$ cat config.mk
export PLATFORM = asap7
export DESIGN_NAME = reset_logic_delay_line_param
export DESIGN_NICKNAME = d
export VERILOG_FILES = /design/src/rtl/reset_logic_delay_line_param.sv
export SDC_FILE = /design/constraint.sdc
export NUM_CORES = 1
export LEC_CHECK = 0
export BUFFER_PORTS_ARGS = -buffer_cell BUFx3_ASAP7_75t_R
export CORE_AREA = 2 2 6.1 6.3
export CORNER = TC
export DETAILED_ROUTE_END_ITERATION = 8
export DIE_AREA = 0 0 8.1 8.3
export SLEW_MARGIN = 20
export SYNTH_ARGS = -nofsm -noshare
export SYNTH_HDL_FRONTEND = slang
export SYNTH_SLANG_ARGS = --single-unit
$ cat constraint.sdc
# times in ps, capacitances in fF
create_clock -name clock -period 320 [get_ports clock]
set_input_delay 64 -clock clock [delete_from_list [all_inputs] [get_ports clock]]
set_output_delay 64 -clock clock [all_outputs]
set_load 5 [all_outputs]
$ cat src/rtl/reset_logic_delay_line_param.sv
// Parametrised WIDTH x DEPTH delay line with stall, synchronous flush, per-stage taps and fill tracking.
// Optional runtime tap select is built only when RESET_DELAY_LINE_TAP_SEL_EN is defined.
module reset_logic_delay_line_param #(
  parameter int                 WIDTH     = 1,
  parameter int                 DEPTH     = 4,
  parameter logic [WIDTH-1:0]   RESET_VAL = '0,
  localparam int                TSW       = (DEPTH > 1) ? $clog2(DEPTH) : 1,
  localparam int                FCW       = $clog2(DEPTH + 1)
) (
  input  logic                     clock,
  input  logic                     resetn,
  input  logic                     enable,
  input  logic                     flush,
  input  logic [WIDTH-1:0]         data_in,
  input  logic [TSW-1:0]           tap_sel,
  output logic [WIDTH*DEPTH-1:0]   data_taps,
  output logic [WIDTH-1:0]         data_out,
  output logic [WIDTH-1:0]         data_tap,
  output logic [FCW-1:0]           fill_count,
  output logic                     primed
);

  localparam logic [FCW-1:0] FILL_MAX = FCW'(DEPTH);

  logic [WIDTH-1:0] r_stage [DEPTH];
  logic [FCW-1:0]   r_fill_count;
  logic [WIDTH-1:0] w_tap;

  always_ff @(posedge clock or negedge resetn) begin
    if (!resetn) begin
      for (int k = 0; k < DEPTH; k++) begin
        r_stage[k] <= RESET_VAL;
      end
    end else if (flush) begin
      for (int k = 0; k < DEPTH; k++) begin
        r_stage[k] <= RESET_VAL;
      end
    end else if (enable) begin
      r_stage[0] <= data_in;
      for (int k = 1; k < DEPTH; k++) begin
        r_stage[k] <= r_stage[k-1];
      end
    end
  end

  // Fill count saturates so primed stays asserted until the next reset or flush.
  always_ff @(posedge clock or negedge resetn) begin
    if (!resetn) begin
      r_fill_count <= '0;
    end else if (flush) begin
      r_fill_count <= '0;
    end else if (enable && (r_fill_count != FILL_MAX)) begin
      r_fill_count <= r_fill_count + 1'b1;
    end
  end

  genvar g;
  generate
    for (g = 0; g < DEPTH; g++) begin : g_taps
      assign data_taps[(g+1)*WIDTH-1 -: WIDTH] = r_stage[g];
    end
  endgenerate

`ifdef RESET_DELAY_LINE_TAP_SEL_EN
  // Out-of-range selects fall through to the last stage.
  always_comb begin
    w_tap = r_stage[DEPTH-1];
    for (int k = 0; k < DEPTH; k++) begin
      if (int'(tap_sel) == k) begin
        w_tap = r_stage[k];
      end
    end
  end
`else
  logic w_unused_tap_sel;
  assign w_unused_tap_sel = ^tap_sel;
  assign w_tap            = r_stage[DEPTH-1];
`endif

  assign data_out   = r_stage[DEPTH-1];
  assign data_tap   = w_tap;
  assign fill_count = r_fill_count;
  assign primed     = (r_fill_count == FILL_MAX);

endmodule

==> out/results.ini, run 1 <==
[outcome]
status = complete, no violations

[route]
wl_per_cell_um = 1.24
wl_um = 110
drtAntennaViolNets = 0
via_per_inst = 4.24
vias = 377
drc = 0
first_pass_iters = 2
first_iter_violations = 6

[setup_path]
crit_arrival_ps = 179
cp.required_ps = 256
crit_type = register to output pin
worst_path_max_delay_cell = DFFASRHQNx1
worst-path-max-fanout = 4
crit_chain = INVx1, AND3x1, BUFx3
slowest_delay_ps = 71
r2r_slack_ps = 152
start_kind = register
crit_path_end_kind = output pin

[floorplan]
die_area_um2 = 67.2
start_util = 0.321
die_h_um = 8.30
die_x_um = 8.10
core_area_um2 = 16.2
rows = 15
io_pins = 17

[yosys]
syn_inst = 38
yosysUniqueCellTypes = 15
syn_avg_cell_area_um2 = 0.137
synth_seq_cells = 7
synth.top_cell.area_share = 0.511
synthTopCellsByArea = DFFASRHQNx1, OA211x2, NAND2x1
seq_area_frac_synth = 0.511
yosys_warnings = 1
syn_area_um2 = 5.19
yosys.area.top_type = DFFASRHQNx1

[grt]
grt_pass1_wl_um = 175
grt_busiest_layer = M2
m4_usage = 0.0150
grt_start_max_net_pins = 12
first_global_vias = 381
grtUsagem3 = 0.0362
grt_use_total = 0.0215
grtUsagem2 = 0.0381
gr-total-overflow = 0

[power_and_ir_drop]
power.leakage_uw = 0.00525
p_sw_uw = 19.1
pwr-share-comb = 0.257
vdd_drop_max_v = 0.00155
powerDensity_mw_per_mm2 = 7470
power_frac_seq = 0.359
intPower_uw = 37.3
clock_power_share = 0.384
p_sw_frac = 0.338

[flow_run]
cap_violations = 0

[clocking]
clock-sinks = 7
clockBufferDepth = 2
ctsResizeCount = 0
clk_latency_ps = 37
hold_buffers = 0
numCtsBuffers = 3
htree_levels = 1
cts_root_buf = BUFx2
postCtsSetupRepairBufs = 0
cts_tree = built
clk_pin_slew_ps = 15

[timing]
fmax_mhz = 4110
period_share = 0.760
setup-tns-final_ps = 0
slew_headroom = 0.833
worst_slew_pin_slew_ps = 53.5
rsz0062_at_grt = false
fin_crit_ps = 243
hold_viol = 0
fin_skew_ps = 1.93
slew_viol_final = 0
setup_viol = 0

[final_layout]
antenna_cells = 0
syn2layout_area_growth_pct = 45.5
layout-drive-gt1-share = 0.458
multi_input_area_um2 = 1.78
design_area_um2 = 7.55
final-seq-area_um2 = 2.65
nNetsFinal = 67
n_fill_cell = 96

[placed_design]
portBuffers = 14
hpwl_um = 94
place.gp.congestion = 0.499
post_dp_cell_area_um2 = 7.26

[worst_hold_path]
hold_class = input port to async pin

-- metrics by stage --
stage,setup WS (ps),utilization,cells,power [µW],hold WS (ps)
after floorplan,102,-,44,30.6,42.8
after global placement,118,0.449,85,35.2,59.3
after detailed placement,117,0.449,85,35.3,59.2
after CTS,74.6,0.467,89,57.2,17.1
after global routing,70.5,0.467,89,58.8,16.4
final,76.7,0.467,89,56.4,17.4
-- power by group through the flow --
| stage | registers [µW] | clock network [µW] | logic, µW |
|---|---|---|---|
| 6_report | 20.2 | 21.7 | 14.5 |
| 5_1_grt | 20.3 | 23.2 | 15.3 |
| 4_1_cts | 20.2 | 22.3 | 14.7 |
| 3_5_place_dp | 20.6 | 0 | 14.7 |
| 3_3_place_gp | 20.6 | 0 | 14.6 |
| 2_1_floorplan | 20.4 | 0 | 10.2 |
-- cell usage in the layout, fill, tap and decap left out --
master and n:
AO21x1 1, OA211x2 5, AND5x1 1, INVx2 2
DFFASRHQNx1 7, NOR2x1 2, NAND2x1 4, INVx1 7
BUFx3 14, AND3x1 2, TIEHIx1 7, BUFx2 4
AO21x2 1, OA21x2 1, OR3x1 1
-- registers in the layout, summed over array words and instances, names as in the netlist --
register / flops
data_taps: 3
fill_count: 3
data_out: 1
-- Yosys cell counts, drive strengths merged --
cell type and count:
AND5 1, INV 9, NAND2 4, OR3 1, BUF 3, TIEHI 1
OA21 1, AO21 2, AND3 2, NOR2 2, OA211 5, DFFASRHQN 7
-- path summary, 6_finish.rpt --
path	startpoint	to	cells after the start
setup / recovery	fill_count[2]	primed	3
hold / removal	resetn	data_out	1
setup reg to reg	fill_count[0]	fill_count[2]	3
hold reg to reg	fill_count[2]	fill_count[2]	2
max in group asynchronous	resetn	fill_count[1]	1
min in group clock	flush	fill_count[2]	3
-- critical path: cells and delay by family, from the launching register on --
kind | cells | cell delay (ps)
buffers and inverters | 2 | 44
DFF | 1 | 71
and+or+nand+nor | 1 | 27
-- cell families (layout without fill, tap and decap cells) --
group | after synthesis | after routing | share of synthesized area
other cells | 1 | 7 | 0.00843
compound gates | 8 | 8 | 0.169
simple gates | 10 | 10 | 0.174
buf+inv | 12 | 27 | 0.138
flops | 7 | 7 | 0.511
-- area by class of cell --
cell class / count / share of cell area
inverter: 9 / 0.0560
clock buffer: 4 / 0.0386
multi-input combinational: 18 / 0.236
tie: 7 / 0.0405
tap: 30 / 0.116
timing repair buffer: 14 / 0.162
sequential: 7 / 0.351
-- layer usage --
layer / wire length, µm / up-vias
M6: 0 / 0
M3: 47 / 21
M2: 38 / 195
M1: - / 154
M4: 13 / 7
M5: 10 / 0
M7: 0 / -
No activity file was read; power rests on OpenSTA's default activity.
==> inputs of run 2 (changes only) <==
clock period = 250 ps   (was 320 ps; I/O delays follow)
==> run 2 against run 1 <==
Net effect:
- register-to-register slack got worse by 70 ps
- cell area unchanged
- die area unchanged
- critical path depth unchanged
- count of clock-buffer cells in the layout unchanged
- global-route usage about the same
- sequential share of layout area unchanged
- largest cell class unchanged
==> out/results.ini, run 2 (synthesis gave the netlist of run 1 again) <==
[outcome]
status = complete, no violations  ; unchanged

[final_layout]
layout_common_cells = BUFx3, INVx1, DFFASRHQNx1, TIEHIx1, OA211x2  ; unchanged
fin_util = 0.467  ; unchanged
n_fill_cell = 104  ; was 96
syn2layout_area_growth_pct = 45.5  ; unchanged
layout-drive-gt1-share = 0.458  ; unchanged
layout_commonest_cell = BUFx3  ; unchanged
antenna_cells = 0  ; unchanged
nNetsFinal = 67  ; unchanged

[flow_run]
cap_violations = 0  ; unchanged

[clocking]
clock-sinks = 7  ; unchanged
numCtsBuffers = 3  ; unchanged
cts_tree = built  ; unchanged
clk_pin_slew_ps = 15  ; about the same
hold_buffers = 0  ; unchanged
htree_levels = 1  ; unchanged
postCtsSetupRepairBufs = 0  ; unchanged
clockBufferDepth = 2  ; unchanged
ctsResizeCount = 0  ; unchanged
cts_root_buf = BUFx2  ; unchanged
clk_latency_ps = 37  ; about the same

[power_and_ir_drop]
pwr-share-comb = 0.257  ; about the same
vdd_drop_max_v = 0.00198  ; was 0.00155 V
clock_power_share = 0.385  ; was 0.384
power.total_uw = 72.3  ; was 56.4 µW
p_sw_frac = 0.339  ; was 0.338
power_frac_seq = 0.358  ; was 0.359
intPower_uw = 47.8  ; was 37.3 µW
power.leakage_uw = 0.00525  ; unchanged
p_sw_uw = 24.5  ; was 19.1 µW
powerDensity_mw_per_mm2 = 9580  ; was 7470 mW/mm²

[floorplan]
die_x_um = 8.10  ; unchanged
die_h_um = 8.30  ; unchanged
die_area_um2 = 67.2  ; unchanged
start_util = 0.321  ; unchanged
io_pins = 17  ; unchanged
rows = 15  ; unchanged
core_area_um2 = 16.2  ; unchanged

[setup_path]
crit_type = register to output pin  ; unchanged
crit_arrival_ps = 180  ; was 179 ps
slowest_delay_ps = 71  ; about the same
cp.required_ps = 200  ; was 256 ps
worst-path-max-fanout = 4  ; unchanged
start_kind = register  ; unchanged
crit_chain = INVx1, AND3x1, BUFx3  ; unchanged
worst_path_max_delay_cell = DFFASRHQNx1  ; unchanged
cpLargestDelayFamily = flip-flops  ; unchanged
crit_path_end_kind = output pin  ; unchanged
path_buf_inv = 2  ; unchanged

[timing]
postLayoutSetupSlackWorst_ps = 19.8  ; was 76.7 ps
setup-tns-final_ps = 0  ; unchanged
fin_crit_ps = 230
slew_viol_final = 0  ; unchanged
fmax_mhz = 4340
whs_ps = 3.37  ; was 17.4 ps
hold_viol = 0  ; unchanged
rsz0062_at_grt = false  ; unchanged
slew_headroom = 0.832  ; was 0.833
setup_viol = 0  ; unchanged
fin_skew_ps = 1.92  ; was 1.93 ps
worst_slew_pin_slew_ps = 53.9  ; was 53.5 ps
period_share = 0.921

[route]
wl_m3_um = 47  ; unchanged
routedLengthm2_um = 38  ; unchanged
via_per_inst = 4.36  ; was 4.24
wl_um = 109  ; was 110 µm
wl_per_cell_um = 1.22  ; was 1.24 µm
first_iter_violations = 9  ; was 6
drc = 0  ; unchanged
first_pass_iters = 2  ; unchanged
wl_m4_um = 13  ; unchanged
vias = 388  ; was 377
drtAntennaViolNets = 0  ; unchanged

[placed_design]
place.gp.congestion = 0.500  ; was 0.499
portBuffers = 14  ; unchanged
hpwl_um = 93.6  ; was 94 µm
dpl_worst_slack_ps = 61.1  ; was 117 ps

[grt]
grt_pass1_wl_um = 177  ; was 175 µm
gr-total-overflow = 0  ; unchanged
grt_use_total = 0.0216  ; was 0.0215
grt_start_max_net_pins = 12  ; unchanged
first_global_vias = 382  ; was 381

[worst_hold_path]
hold_class = input port to async pin  ; unchanged

-- run 2: cell counts in the layout (fill, tap and decap cells not counted) --
No cell type changed its count.
-- run 2: power groups by stage --
| stage | registers (µW) | clock network [µW] | logic, µW |
|---|---|---|---|
| floorplan | 26.1 | 0 | 13.1 |
| global placement | 26.4 | 0 | 18.7 |
| detailed placement | 26.4 | 0 | 18.8 |
| CTS | 25.9 | 28.5 | 18.8 |
| global route | 26.0 | 29.7 | 19.6 |
| finish | 25.9 | 27.9 | 18.6 |
-- run 2: final cells by class --
| cell class | instances | area, µm² | area share |
|---|---|---|---|
| inverter | 9 | 0.423 | 0.0560 |
| tap | 30 | 0.875 | 0.116 |
| tie | 7 | 0.306 | 0.0405 |
| timing repair buffer | 14 | 1.22 | 0.162 |
| clock buffer | 4 | 0.292 | 0.0386 |
| sequential | 7 | 2.65 | 0.351 |
| multi-input combinational | 18 | 1.78 | 0.236 |
-- run 2: path summary, 6_finish.rpt --
path | cells past startpoint | slack (ps) | start | endpoint
setup / recovery | 3 | 20 | fill_count[2] | primed
hold / removal | 1 | 3 | resetn | data_out
setup reg to reg | 3 | 82 | fill_count[0] | fill_count[2]
hold reg to reg | 2 | 86 | data_out | data_out
max in group asynchronous | 1 | 231 | resetn | fill_count[1]
min in group clock | 3 | 41 | flush | fill_count[2]
-- run 2: worst register-to-register path: cells and delay by family (launching register included) --
kind / cells / stage delay, ps
flops: 1 / 77
buf+inv: 1 / 18
compound gates: 1 / 18
simple gates: 1 / 40
-- run 2: per-layer routing --
metal | global-route usage | part of all wire
M2 | 0.0386 | 0.35
M3 | 0.0362 | 0.43
M4 | 0.0150 | 0.12
M5 | 0.0187 | 0.092
M6 | 0 | 0
M7 | 0 | 0
-- run 2: metrics by stage --
| stage | cells | cell area, µm² |
|---|---|---|
| after floorplan | 44 | 5.45 |
| after global placement | 85 | 7.26 |
| after detailed placement | 85 | 7.26 |
| after CTS | 89 | 7.55 |
| after global routing | 89 | 7.55 |
| final | 89 | 7.55 |
